File: src/rtl/apb_timer_bank_if.sv
// APB slave bus bundle for apb_timer_bank: zero-wait-state handshake,
// read/write data and error response.
interface apb_timer_bank_if #(
    parameter int TIMER_BITS = 8,
    parameter int ADDR_WIDTH = 4
);
    logic                  sel;
    logic                  enable;
    logic                  write;
    logic [ADDR_WIDTH-1:0] addr;
    logic [TIMER_BITS-1:0] wdata;
    logic [TIMER_BITS-1:0] rdata;
    logic                  ready;
    logic                  slverr;

    modport master (
        output sel, enable, write, addr, wdata,
        input  rdata, ready, slverr
    );

    modport slave (
        input  sel, enable, write, addr, wdata,
        output rdata, ready, slverr
    );
endinterface

File: src/rtl/apb_timer_bank.sv
// Bank of CHANNELS independent APB-programmable up-counters with pause/abort,
// periodic restart and per-channel IRQ. Optional prescaler: TIMER_PRESCALER_EN.
module apb_timer_bank #(
    parameter int CHANNELS   = 4,
    parameter int TIMER_BITS = 8,
    parameter int ADDR_WIDTH = 4
) (
    input  logic                clk,
    input  logic                reset,
    apb_timer_bank_if.slave     bus,
    output logic [CHANNELS-1:0] irq
);
    typedef enum logic [1:0] {
        ST_IDLE     = 2'd0,
        ST_RUNNING  = 2'd1,
        ST_COMPLETE = 2'd2,
        ST_PAUSED   = 2'd3
    } state_t;

    localparam int          TB  = TIMER_BITS;
    localparam logic [31:0] NCH = CHANNELS;

    logic          access_s;
    logic          wr_s;
    logic          rd_s;
    logic          err_s;
    logic          off3_err_s;
    logic [1:0]    off_s;
    logic [31:0]   ch_num_s;
    logic [TB-1:0] rd_val_s;
    logic [TB-1:0] val_s;

    logic          ctl_s;
    logic          stat_rd_s;
    logic          start_s;
    logic          stop_s;
    logic          tick_s;
    logic          done_s;
    logic          set_pend_s;
    logic [TB:0]   inc_s;

    state_t        state_r [CHANNELS];
    state_t        state_s [CHANNELS];
    logic [TB-1:0] goal_r  [CHANNELS];
    logic [TB-1:0] goal_s  [CHANNELS];
    logic [TB-1:0] curr_r  [CHANNELS];
    logic [TB-1:0] curr_s  [CHANNELS];
    logic [CHANNELS-1:0] periodic_r;
    logic [CHANNELS-1:0] periodic_s;
    logic [CHANNELS-1:0] irq_en_r;
    logic [CHANNELS-1:0] irq_en_s;
    logic [CHANNELS-1:0] pending_r;
    logic [CHANNELS-1:0] pending_s;
    logic [CHANNELS-1:0] irq_r;
    logic [CHANNELS-1:0] irq_s;
`ifdef TIMER_PRESCALER_EN
    logic [TB-1:0] presc_r [CHANNELS];
    logic [TB-1:0] presc_s [CHANNELS];
    logic [TB-1:0] pcnt_r  [CHANNELS];
    logic [TB-1:0] pcnt_s  [CHANNELS];
`endif

    // Address decode and error classification of the current access phase
    always_comb begin
        access_s = bus.sel & bus.enable;
        off_s    = bus.addr[1:0];
        ch_num_s = 32'(bus.addr[ADDR_WIDTH-1:2]);
`ifdef TIMER_PRESCALER_EN
        off3_err_s = 1'b0;
`else
        off3_err_s = (off_s == 2'd3);
`endif
        err_s = (ch_num_s >= NCH) | (bus.write & (off_s == 2'd2)) | off3_err_s;
        wr_s  = access_s & bus.write & ~err_s;
        rd_s  = access_s & ~bus.write & ~err_s;
    end

    // Read-data mux over the addressed channel
    always_comb begin
        rd_val_s = '0;
        val_s    = '0;
        for (int i = 0; i < CHANNELS; i++) begin
            case (off_s)
                2'd0:    val_s = TB'({1'b0, pending_r[i], irq_en_r[i], periodic_r[i],
                                      state_r[i], 2'b00});
                2'd1:    val_s = goal_r[i];
                2'd2:    val_s = curr_r[i];
`ifdef TIMER_PRESCALER_EN
                2'd3:    val_s = presc_r[i];
`else
                2'd3:    val_s = '0;
`endif
                default: val_s = '0;
            endcase
            rd_val_s = rd_val_s | ((ch_num_s == i) ? val_s : '0);
        end
    end

    // Zero-wait-state response; data is forced to 0 outside a clean access
    always_comb begin
        bus.ready  = access_s;
        bus.slverr = access_s & err_s;
        if (access_s && !err_s) begin
            bus.rdata = rd_val_s;
        end else begin
            bus.rdata = '0;
        end
    end

    // Per-channel control decode, counting and completion next-state
    always_comb begin
        ctl_s      = 1'b0;
        stat_rd_s  = 1'b0;
        start_s    = 1'b0;
        stop_s     = 1'b0;
        tick_s     = 1'b0;
        done_s     = 1'b0;
        set_pend_s = 1'b0;
        inc_s      = '0;
        for (int i = 0; i < CHANNELS; i++) begin
            state_s[i]    = state_r[i];
            goal_s[i]     = goal_r[i];
            curr_s[i]     = curr_r[i];
            periodic_s[i] = periodic_r[i];
            irq_en_s[i]   = irq_en_r[i];
`ifdef TIMER_PRESCALER_EN
            presc_s[i] = presc_r[i];
            pcnt_s[i]  = pcnt_r[i];
            tick_s     = (pcnt_r[i] == presc_r[i]);
`else
            tick_s     = 1'b1;
`endif
            ctl_s      = wr_s & (ch_num_s == i) & (off_s == 2'd0);
            stat_rd_s  = rd_s & (ch_num_s == i) & (off_s == 2'd0);
            start_s    = ctl_s & bus.wdata[0];
            stop_s     = ctl_s & bus.wdata[1];
            inc_s      = {1'b0, curr_r[i]} + {{TB{1'b0}}, 1'b1};
            // Compare one bit wider so a saturated CURR still completes instead of wrapping
            done_s     = (inc_s >= {1'b0, goal_r[i]});
            set_pend_s = 1'b0;

            case (state_r[i])
                ST_IDLE, ST_COMPLETE: begin
                    if (start_s && !stop_s) begin
                        state_s[i] = ST_RUNNING;
                        curr_s[i]  = '0;
`ifdef TIMER_PRESCALER_EN
                        pcnt_s[i]  = '0;
`endif
                    end else if (stat_rd_s && (state_r[i] == ST_COMPLETE)) begin
                        state_s[i] = ST_IDLE;
                    end else begin
                        state_s[i] = state_r[i];
                    end
                end
                ST_PAUSED: begin
                    if (stop_s) begin
                        state_s[i] = ST_IDLE;
                        curr_s[i]  = '0;
                    end else if (start_s) begin
                        state_s[i] = ST_RUNNING;
                    end else begin
                        state_s[i] = ST_PAUSED;
                    end
                end
                ST_RUNNING: begin
                    // A STOP on the same edge as a tick swallows that tick
                    if (stop_s) begin
                        state_s[i] = ST_PAUSED;
                    end else if (tick_s) begin
`ifdef TIMER_PRESCALER_EN
                        pcnt_s[i] = '0;
`endif
                        if (done_s) begin
                            set_pend_s = 1'b1;
                            if (periodic_r[i]) begin
                                curr_s[i] = '0;
                            end else begin
                                state_s[i] = ST_COMPLETE;
                                curr_s[i]  = goal_r[i];
                            end
                        end else begin
                            curr_s[i] = inc_s[TB-1:0];
                        end
                    end else begin
`ifdef TIMER_PRESCALER_EN
                        pcnt_s[i] = pcnt_r[i] + TB'(1);
`endif
                        curr_s[i] = curr_r[i];
                    end
                end
                default: begin
                    state_s[i] = ST_IDLE;
                end
            endcase

            if (ctl_s) begin
                periodic_s[i] = bus.wdata[4];
                irq_en_s[i]   = bus.wdata[5];
            end else begin
                periodic_s[i] = periodic_r[i];
                irq_en_s[i]   = irq_en_r[i];
            end
            if (wr_s && (ch_num_s == i) && (off_s == 2'd1)) begin
                goal_s[i] = bus.wdata;
            end else begin
                goal_s[i] = goal_r[i];
            end
`ifdef TIMER_PRESCALER_EN
            if (wr_s && (ch_num_s == i) && (off_s == 2'd3)) begin
                presc_s[i] = bus.wdata;
            end else begin
                presc_s[i] = presc_r[i];
            end
`endif
            // A completion on the clearing edge keeps PENDING set
            pending_s[i] = (pending_r[i] & ~(ctl_s & bus.wdata[6])) | set_pend_s;
            irq_s[i]     = pending_s[i] & irq_en_s[i];
        end
    end

    // Channel registers with synchronous reset
    always_ff @(posedge clk) begin
        if (reset) begin
            for (int i = 0; i < CHANNELS; i++) begin
                state_r[i] <= ST_IDLE;
                goal_r[i]  <= '0;
                curr_r[i]  <= '0;
`ifdef TIMER_PRESCALER_EN
                presc_r[i] <= '0;
                pcnt_r[i]  <= '0;
`endif
            end
            periodic_r <= '0;
            irq_en_r   <= '0;
            pending_r  <= '0;
            irq_r      <= '0;
        end else begin
            for (int i = 0; i < CHANNELS; i++) begin
                state_r[i] <= state_s[i];
                goal_r[i]  <= goal_s[i];
                curr_r[i]  <= curr_s[i];
`ifdef TIMER_PRESCALER_EN
                presc_r[i] <= presc_s[i];
                pcnt_r[i]  <= pcnt_s[i];
`endif
            end
            periodic_r <= periodic_s;
            irq_en_r   <= irq_en_s;
            pending_r  <= pending_s;
            irq_r      <= irq_s;
        end
    end

    assign irq = irq_r;
endmodule
File: src/flat_wrapper.sv
// flat-port wrapper written by rule: the top's interface ports become plain ports
module apb_timer_bank_flat 
#(
    parameter int CHANNELS   = 4,
    parameter int TIMER_BITS = 8,
    parameter int ADDR_WIDTH = 4
)
  (clk, reset, irq, bus_sel, bus_enable, bus_write, bus_addr, bus_wdata, bus_rdata, bus_ready, bus_slverr);
  apb_timer_bank_if #(.TIMER_BITS(TIMER_BITS), .ADDR_WIDTH(ADDR_WIDTH)) bus_i ();
  input  logic clk;
  input  logic reset;
  output logic [CHANNELS-1:0] irq;
  input wire logic [$bits(bus_i.sel)-1:0] bus_sel;
  input wire logic [$bits(bus_i.enable)-1:0] bus_enable;
  input wire logic [$bits(bus_i.write)-1:0] bus_write;
  input wire logic [$bits(bus_i.addr)-1:0] bus_addr;
  input wire logic [$bits(bus_i.wdata)-1:0] bus_wdata;
  output wire logic [$bits(bus_i.rdata)-1:0] bus_rdata;
  output wire logic [$bits(bus_i.ready)-1:0] bus_ready;
  output wire logic [$bits(bus_i.slverr)-1:0] bus_slverr;
  assign bus_i.sel = bus_sel;
  assign bus_i.enable = bus_enable;
  assign bus_i.write = bus_write;
  assign bus_i.addr = bus_addr;
  assign bus_i.wdata = bus_wdata;
  assign bus_rdata = bus_i.rdata;
  assign bus_ready = bus_i.ready;
  assign bus_slverr = bus_i.slverr;
  apb_timer_bank #(.CHANNELS(CHANNELS), .TIMER_BITS(TIMER_BITS), .ADDR_WIDTH(ADDR_WIDTH)) u_core (.clk(clk), .reset(reset), .bus(bus_i), .irq(irq));
endmodule
File: config.mk
export PLATFORM = asap7
export DESIGN_NAME = apb_timer_bank_flat
export DESIGN_NICKNAME = d
export VERILOG_FILES = /design/src/rtl/apb_timer_bank_if.sv /design/src/rtl/apb_timer_bank.sv /design/src/flat_wrapper.sv
export SDC_FILE = /design/constraint.sdc
export NUM_CORES = 1
export LEC_CHECK = 0
export BUFFER_PORTS_ARGS = -buffer_cell BUFx2_ASAP7_75t_R
export CAP_MARGIN = 20
export CORE_MARGIN = 2
export CORE_UTILIZATION = 60
export CORNER = TC
export CTS_CLUSTER_DIAMETER = 8
export CTS_CLUSTER_SIZE = 14
export DETAILED_ROUTE_END_ITERATION = 8
export PLACE_DENSITY = 0.92
export SETUP_SLACK_MARGIN = 50.0
export SLEW_MARGIN = 30
export SYNTH_ARGS = -nofsm -noshare
export SYNTH_HDL_FRONTEND = slang
export SYNTH_SLANG_ARGS = --single-unit
export TNS_END_PERCENT = 1
File: constraint.sdc
# times in ps, capacitances in fF
create_clock -name clk -period 950 [get_ports clk]
set_input_delay 47.5 -clock clk [delete_from_list [all_inputs] [get_ports clk]]
set_output_delay 47.5 -clock clk [all_outputs]
set_load 2 [all_outputs]
==> impl_metrics.yaml, run 1 <==
final_layout:
  layout.nets: 826
  final_util: 0.621
  stdcell_area_sq_um: 101
  syn_to_final_growth_pct: 0.989
  layout_common_cells: "INVx1 (89), DFFHQNx1 (88), NAND2x1 (72)"
  diodes: 0
  drive_gt1_frac: 0.316
  final_common_cell: "INVx1"
power_and_ir_drop:
  pwr-share-clk: 0.389
  power_frac_seq: 0.527
  netSwitchingFraction: 0.252
  power_density_nw_per_um2: 2060
  internal_power_uw: 156
  p_sw_uw: 52.4
  p_leak_uw: 0.0989
  ir_drop_v: 0.000971
  comb_power_share: 0.084
  p_total_uw: 208
yosys:
  syn_nets: 862
  async_flop_share: 0
  ys.warnings.count: 1
  avgSynthCellArea_sq_um: 0.119
  ys_seq_elements: 88
  ys_types: 41
  synth_top_flop_cell: "DFFHQNx1"
  yosysSeqAreaShare: 0.256
  synthCells: 844
  syn-cell-area_sq_um: 100
sta:
  relSlewSlack: 0.346
  setup_viol: 0
  period_share: 0.572
  drv_slew: 0
  rsz0062_at_grt: "no"
  finalCriticalPeriod_ps: 544
  worst_slack_ps: 406
  setup-tns-final_ps: 0
  clock-skew-final_ps: 4.94
  fmax_mhz: 1840
  hold_viol: 0
  worst_pin_slew_ps: 209
worst_setup_path:
  end_kind: "output pin"
  crit_arrival_ps: 496
  start_kind: "input pin"
  crit_path_max_incr_delay_ps: 109
  path_cells: "BUFx2 > INVx1 > NAND2x1 > INVx1 > AO32x1 > OA211x2 > OA21x2 > BUFx2"
  path_class: "in2out"
  crit_slowest_cell: "NAND2x1"
  required_ps: 903
  cp_max_fo: 28
placement:
  dp_hpwl_mm: 1.62
  placed_area_sq_um: 99.1
  pre_cts_ws_ps: 422
  gp_congestion: 0.627
  portBuffers: 30
route:
  wl_mm: 2.29
  drtAntennaViolNets: 0
  drt_iter0_drc: 240
  first_pass_iters: 6
  vias_per_cell: 8.90
  drc: 0
  route.detailed.wl_per_inst_um: 2.52
  dr_total_vias: 8074
outcome:
  status: "finished clean"
grt:
  grt_max_degree: 80
  grt_pass1_wl_mm: 3.50
  grtUsageTotal: 0.0940
  grt_pass1_vias: 6779
  grt.overflow.total: 0
clock_network:
  cts-root-buf: "BUFx4"
  clk_latency_ps: 69
  cts_hold_buf: 0
  clk_pin_slew_ps: 28
  cts_resized: 0
  htree_num_levels: 3
  cts.sinks: 88
  tritoncts: "done"
  cts_buffers: 9
  cts_setup_buffers: 0
  cts_max_path_buffers: 2
floorplanning:
  die_w_um: 16.9
  initial_utilization: 0.615
  ioPinCount: 31
  dieArea_sq_um: 287
  num_rows: 47
  core_area_sq_um: 163
  die_y_um: 16.9
run:
  max_cap_viol_count: 0
hold_path:
  hp-class: "in2reg"
-- kinds of logic after synthesis --
group | Yosys count | synth area share
AOI/OAI and AO/OA | 269 | 0.327
DFF | 88 | 0.256
buffers and inverters | 167 | 0.100
and+or+nand+nor | 289 | 0.268
adders and majority gates | 5 | 0.00727
xor gates and xnor gates | 26 | 0.0416
-- sequential cells by signal, summed over array words and instances, names as in the netlist --
| register | cells |
|---|---|
| u_core.irq | 4 |
| u_core.periodic_r | 4 |
| u_core.state_r | 8 |
| u_core.irq_en_r | 4 |
| u_core.goal_r | 32 |
| u_core.curr_r | 32 |
| u_core.pending_r | 4 |
-- Yosys cell counts (all sizes together) (8+ instances only) --
| cell type | count | share of area |
|---|---|---|
| INV | 90 | 0.039 |
| DFFHQN | 88 | 0.26 |
| BUF | 77 | 0.061 |
| NAND2 | 72 | 0.063 |
| OA211 | 52 | 0.060 |
| NOR2 | 48 | 0.042 |
| OR3 | 48 | 0.042 |
| AO21 | 45 | 0.039 |
| OA21 | 40 | 0.041 |
| OA22 | 25 | 0.036 |
| AND2 | 24 | 0.021 |
| AO221 | 23 | 0.034 |
| AND3 | 22 | 0.019 |
| OR2 | 21 | 0.018 |
| XNOR2 | 18 | 0.029 |
| AND4 | 15 | 0.015 |
| AO32 | 15 | 0.017 |
| AOI21 | 15 | 0.017 |
| OR4 | 14 | 0.014 |
| OAI21 | 13 | 0.015 |
| AND5 | 11 | 0.013 |
| AOI211 | 10 | 0.017 |
| OAI22 | 9 | 0.013 |
| XOR2 | 8 | 0.013 |
-- power groups by stage --
| stage | registers, uW | clock network, uW | logic (uW) |
|---|---|---|---|
| floorplan | 114 | 0 | 14.7 |
| global placement | 114 | 0 | 17.0 |
| detailed placement | 114 | 0 | 17.1 |
| CTS | 110 | 80.9 | 17.1 |
| global route | 110 | 84.2 | 18.0 |
| finish | 110 | 81.0 | 17.4 |
-- area by class of cell --
| cell class | count | area (sq um) |
|---|---|---|
| inverter | 90 | 3.97 |
| fill | 790 | 61.8 |
| clock buffer | 13 | 1.94 |
| tap | 94 | 2.74 |
| clock inverter | 3 | 0.219 |
| sequential | 88 | 25.7 |
| multi-input combinational | 589 | 64.6 |
| timing repair buffer | 30 | 2.19 |
-- stage by stage --
stage,hold WS (ps),std cells
floorplan,66.9,844
global placement,70.6,891
detailed placement,73.1,891
CTS,17.1,907
global route,14.9,907
finish,17.8,907
-- worst paths after layout --
kind	from	to	slack [ps]	cells past startpoint
min reg2reg	u_core.pending_r[3]	u_core.pending_r[3]	73	2
min	bus_wdata[3]	u_core.goal_r[0][11]	18	2
max reg2reg	u_core.curr_r[1][1]	u_core.curr_r[1][5]	478	10
max	bus_addr[1]	bus_rdata[6]	406	8
-- critical path, delay by kind of cell --
kind                   cells  cell delay (ps)
buffers and inverters      4              222
AOI/OAI and AO/OA          3              108
and+or+nand+nor            1              109
-- layer usage --
layer | share of wire | wire, um | GRT usage | vias up
M6 | 0 | 0 | 0 | 0
M1 | - | - | - | 2969
M2 | 0.34 | 782 | 0.216 | 4305
M3 | 0.49 | 1130 | 0.191 | 728
M4 | 0.13 | 308 | 0.0270 | 72
M5 | 0.028 | 63 | 0.0209 | 0
M7 | 0 | 0 | 0 | -
Note: power is estimated with default switching activity, not from simulation.
==> run 2, diff against run 1 <==
clock period = 510 ps   (was 950 ps; I/O delays follow)
==> run 2 against run 1 <==
Against the previous run:
- via count grew 0.43%
- worst hold slack got worse by 12 ps
- non-clock buffer count up 13
- routed wire length is 0.13% higher
- register-to-register slack got worse by 410 ps
- die area did not move
- combinational power rose by 98%
- cell area increased by 1.1%
- critical path type is now reg2reg
- highest routed layer unchanged
==> impl_metrics.yaml, run 2 (synthesized netlist as in run 1, its figures left out) <==
route:
  wl_m2_um: 761
  dr_total_vias: 8109
  wl_mm: 2.29
  first_pass_iters: 4
  drtAntennaViolNets: 0
  wl_m4_um: 332
  route.detailed.wl_per_inst_um: 2.49
  drc: 0
  wl_m3_mm: 1.14
  drt_iter0_drc: 320
  vias_per_cell: 8.82
power_and_ir_drop:
  p_total_uw: 385
  p_leak_uw: 0.101
  power_density_nw_per_um2: 3760
  ir_drop_v: 0.00139
sta:
  period_share: 0.876
  finalCriticalPeriod_ps: 447
  relSlewSlack: 0.487
  rsz0062_at_grt: "no"
  clock-skew-final_ps: 3.88
  hold_viol: 0
  worst_pin_slew_ps: 164
  drv_slew: 0
  fmax_mhz: 2240
  setup-tns-final_ps: 0
  setup_viol: 0
  hold_ws_ps: 5.98
worst_setup_path:
  path_buf_inv: 1
  crit_slowest_cell: "DFFHQNx2"
  path_class: "reg2reg"
  crit_path_max_incr_delay_ps: 78
  crit_path_frequent_cell: "OA211x2"
  critical_path.top_delay_family: "simple AND/OR/NAND/NOR gates"
  start_kind: "register"
  crit_arrival_ps: 500
  end_kind: "register"
  path_cells: "OR5x2 > NOR3x1 > FAx1 > INVx1 > OA211x2 > OA211x2 > OA21x2 > NOR2x2 > AND5x1 > AO221x1"
  required_ps: 564
  cp_max_fo: 9
clock_network:
  tritoncts: "done"
  clk_pin_slew_ps: 27
  cts-root-buf: "BUFx4"
  cts_max_path_buffers: 2
  cts.sinks: 88
  clk_latency_ps: 67
  htree_num_levels: 3
  cts_buffers: 9
floorplanning:
  initial_utilization: 0.615
  die_w_um: 16.9
  die_y_um: 16.9
  core_area_sq_um: 163
  dieArea_sq_um: 287
  num_rows: 47
  ioPinCount: 31
placement:
  placed_area_sq_um: 99.9
  dp_hpwl_mm: 1.63
  gp_congestion: 0.609
  portBuffers: 30
grt:
  grtUsageTotal: 0.0952
  grt_pass1_vias: 6901
  grt_pass1_wl_mm: 3.55
  grt_max_degree: 40
  grt.overflow.total: 0
outcome:
  status: "finished clean"
final_layout:
  drive_gt1_frac: 0.328
  layout.nets: 839
  layout_common_cells: "INVx1 (89), DFFHQNx1 (87), NAND2x1 (72)"
  final_common_cell: "INVx1"
  n_fill_cell: 809
  diodes: 0
  stdcell_area_sq_um: 102
  syn_to_final_growth_pct: 2.05
  largestRegisters: "u_core.curr_r: 32 flops, u_core.goal_r: 32 flops, u_core.state_r: 8 flops"
hold_path:
  hp-class: "in2reg"
run:
  max_cap_viol_count: 0
[run 2: changes by cell type in the layout (fill, tap and decap cells not counted), sizes merged]
| cell | delta |
|---|---|
| INV | -3 |
| BUF | +15 |
[run 2: power breakdown]
group / internal, uW / switching [uW] / total (uW)
registers: 203 / 0.820 / 204
clock network: 76.6 / 69.6 / 146
logic: 10.7 / 23.7 / 34.5
[run 2: worst register-to-register path, stage delays in order (launching register included)]
cell	delay (ps)
DFFHQNx2	78
OR5x2	58
NOR3x1	31
FAx1	59
INVx1	13
OA211x2	38
OA211x2	36
OA21x2	27
NOR2x2	27
AND5x1	46
AO221x1	21
[run 2: worst paths after layout]
| check | startpoint | end | slack, ps | cells past startpoint |
|---|---|---|---|---|
| worst max-delay path | u_core.curr_r[1][2] | u_core.curr_r[1][5] | 63 | 10 |
| worst min-delay path | bus_wdata[0] | u_core.goal_r[0][0] | 6 | 2 |
| worst max register to register | u_core.curr_r[1][2] | u_core.curr_r[1][5] | 63 | 10 |
| worst min register to register | u_core.pending_r[3] | u_core.pending_r[3] | 71 | 2 |
[run 2: layer usage]
metal / track usage / vias to the layer above / part of all wire
M1: - / 2994 / -
M2: 0.224 / 4331 / 0.33
M3: 0.192 / 726 / 0.50
M4: 0.0239 / 58 / 0.15
M5: 0.0214 / 0 / 0.024
M6: 0 / 0 / 0
M7: 0 / - / 0
[run 2: layout make-up]
| cell class | count | area (sq um) | share of cell area |
|---|---|---|---|
| Clock buffer | 15 | 2.07 | 0.0202 |
| Inverter | 90 | 3.95 | 0.0386 |
| Multi-Input combinational cell | 589 | 64.6 | 0.631 |
| Sequential cell | 88 | 25.7 | 0.251 |
| Tap cell | 94 | 2.74 | 0.0268 |
| Timing Repair Buffer | 43 | 3.32 | 0.0325 |
[run 2: timing repair]
item | in CTS | in global routing
setup buffers | 0 | 1
gates resized for setup | 1 | 1
endpoints found under the setup margin | 1 | 2
cloned | 0 | 0
pin swaps | 0 | 2
hold buffers | 3 | 1
hold endpoints to repair | 12 | 4
[run 2: metrics by stage]
stage,setup slack [ps],utilization,std cells
after floorplan,80.2,-,844
after global placement,58.2,0.612,899
after detailed placement,50.3,0.612,899
after CTS,50.1,0.626,917
after global routing,55.2,0.627,919
final,63.4,0.627,919
==> run 3, diff against run 2 <==
RECOVER_POWER = 50   (was not set)
SKIP_CTS_REPAIR_TIMING = 1   (was not set)
==> run 3 against run 2 <==
Against the previous run:
- combinational power is essentially flat
- clock power hardly changed
- power shrank 0.19%
- first-iteration DRC count down 2.2%
- via count decreased by 0.18%
- critical path type unchanged
==> impl_metrics.yaml, run 3 (synthesized netlist as in run 1, its figures left out) <==
outcome:
  status: "finished clean"
route:
  first_pass_iters: 4
  vias_per_cell: 8.81
  route.detailed.wl_per_inst_um: 2.50
  drtAntennaViolNets: 0
  drc: 0
  drt_iter0_drc: 313
  dr_total_vias: 8094
  wl_mm: 2.30
sta:
  drv_slew: 0
  worst_pin_slew_ps: 165
  setup-tns-final_ps: 0
  setup_viol: 0
  relSlewSlack: 0.484
  finalCriticalPeriod_ps: 444
  period_share: 0.871
  hold_viol: 0
  hold_ws_ps: 6.79
  rsz0062_at_grt: "no"
  clock-skew-final_ps: 4.00
  fmax_mhz: 2250
grt:
  grt.overflow.total: 0
  grt_pass1_vias: 6884
  grt_max_degree: 40
  grt_use_m4: 0.0240
  grt_pass1_wl_mm: 3.54
  busiest_layer: "M2"
  grtUsageTotal: 0.0949
  m3_usage: 0.192
  grt_use_m2: 0.223
clock_network:
  clk_latency_ps: 66
  tritoncts: "done"
  cts-root-buf: "BUFx4"
  cts.sinks: 88
  cts_max_path_buffers: 2
  clk_pin_slew_ps: 26
  cts_buffers: 9
  htree_num_levels: 3
placement:
  gp_congestion: 0.609
  dp_hpwl_mm: 1.63
  dpl.cell_count: 899
  placed_area_sq_um: 99.9
  portBuffers: 30
worst_setup_path:
  crit_arrival_ps: 499
  path_class: "reg2reg"
  worstRegToRegCells: 10
  end_kind: "register"
  required_ps: 564
  start_kind: "register"
  cp_max_fo: 9
final_layout:
  finalNonFillerCells: 919
  layout_common_cells: "INVx1 (90), DFFHQNx1 (87), NAND2x1 (72)"
  diodes: 0
  syn_to_final_growth_pct: 1.99
  drive_gt1_frac: 0.327
  layout.nets: 839
  largestRegisters: "u_core.curr_r: 32 flops, u_core.goal_r: 32 flops, u_core.state_r: 8 flops"
  n_fill_cell: 807
  final_common_cell: "INVx1"
  stdcell_area_sq_um: 102
  multi_input_area_sq_um: 64.6
  regArea_sq_um: 25.7
hold_path:
  min_path_cells: 2
  hp-class: "in2reg"
run:
  max_cap_viol_count: 0
floorplanning:
  die_w_um: 16.9
  ioPinCount: 31
  initial_utilization: 0.615
  die_y_um: 16.9
  core_area_sq_um: 163
  num_rows: 47
  dieArea_sq_um: 287
power_and_ir_drop:
  power_density_nw_per_um2: 3760
  p_leak_uw: 0.101
  ir_drop_v: 0.00139
  p_total_uw: 384
-- run 3: cell types whose count changed in the layout (fill, tap and decap cells not counted) --
cell | previous run | this run
INVx1 | 89 | 90
INVx2 | 1 | 0
BUFx2 | 35 | 38
BUFx3 | 8 | 5
-- run 3: worst max-delay path: stages (launching register included) --
cell and delay [ps]:
DFFHQNx2 78, OR5x2 58, NOR3x1 31, FAx1 57
INVx1 13, OA211x2 38, OA211x2 36, OA21x2 27
NOR2x2 27, AND5x1 45, AO221x1 21
-- run 3: layout make-up --
| cell class | instances | area share |
|---|---|---|
| flip-flops and latches | 88 | 0.251 |
| multi-input cells | 589 | 0.631 |
| repair buffers | 43 | 0.0321 |
| inverters | 90 | 0.0385 |
| well taps | 94 | 0.0268 |
| clock buffers | 15 | 0.0202 |
-- run 3: final timing paths --
kind	start	to	slack, ps
max	u_core.curr_r[1][2]	u_core.curr_r[1][5]	66
min	bus_wdata[0]	u_core.goal_r[0][0]	7
max reg2reg	u_core.curr_r[1][2]	u_core.curr_r[1][5]	66
min reg2reg	u_core.pending_r[3]	u_core.pending_r[3]	71
-- run 3: layer usage --
metal | up-vias | wire length [um]
M3 | 756 | 1130
M5 | 0 | 62
M7 | - | 0
M2 | 4280 | 759
M6 | 0 | 0
M1 | 2994 | -
M4 | 64 | 341
-- run 3: per-stage QoR --
stage	util	worst slack, ps
2_1_floorplan	-	80.2
3_3_place_gp	0.612	58.2
3_5_place_dp	0.612	50.3
4_1_cts	0.625	45.0
5_1_grt	0.627	55.2
6_report	0.627	65.6
-- run 3: report_power, final --
group / internal, uW / total (uW) / switching [uW]
Combinational: 10.6 / 34.4 / 23.7
Clock: 76.6 / 146 / 69.1
Sequential: 203 / 204 / 0.820
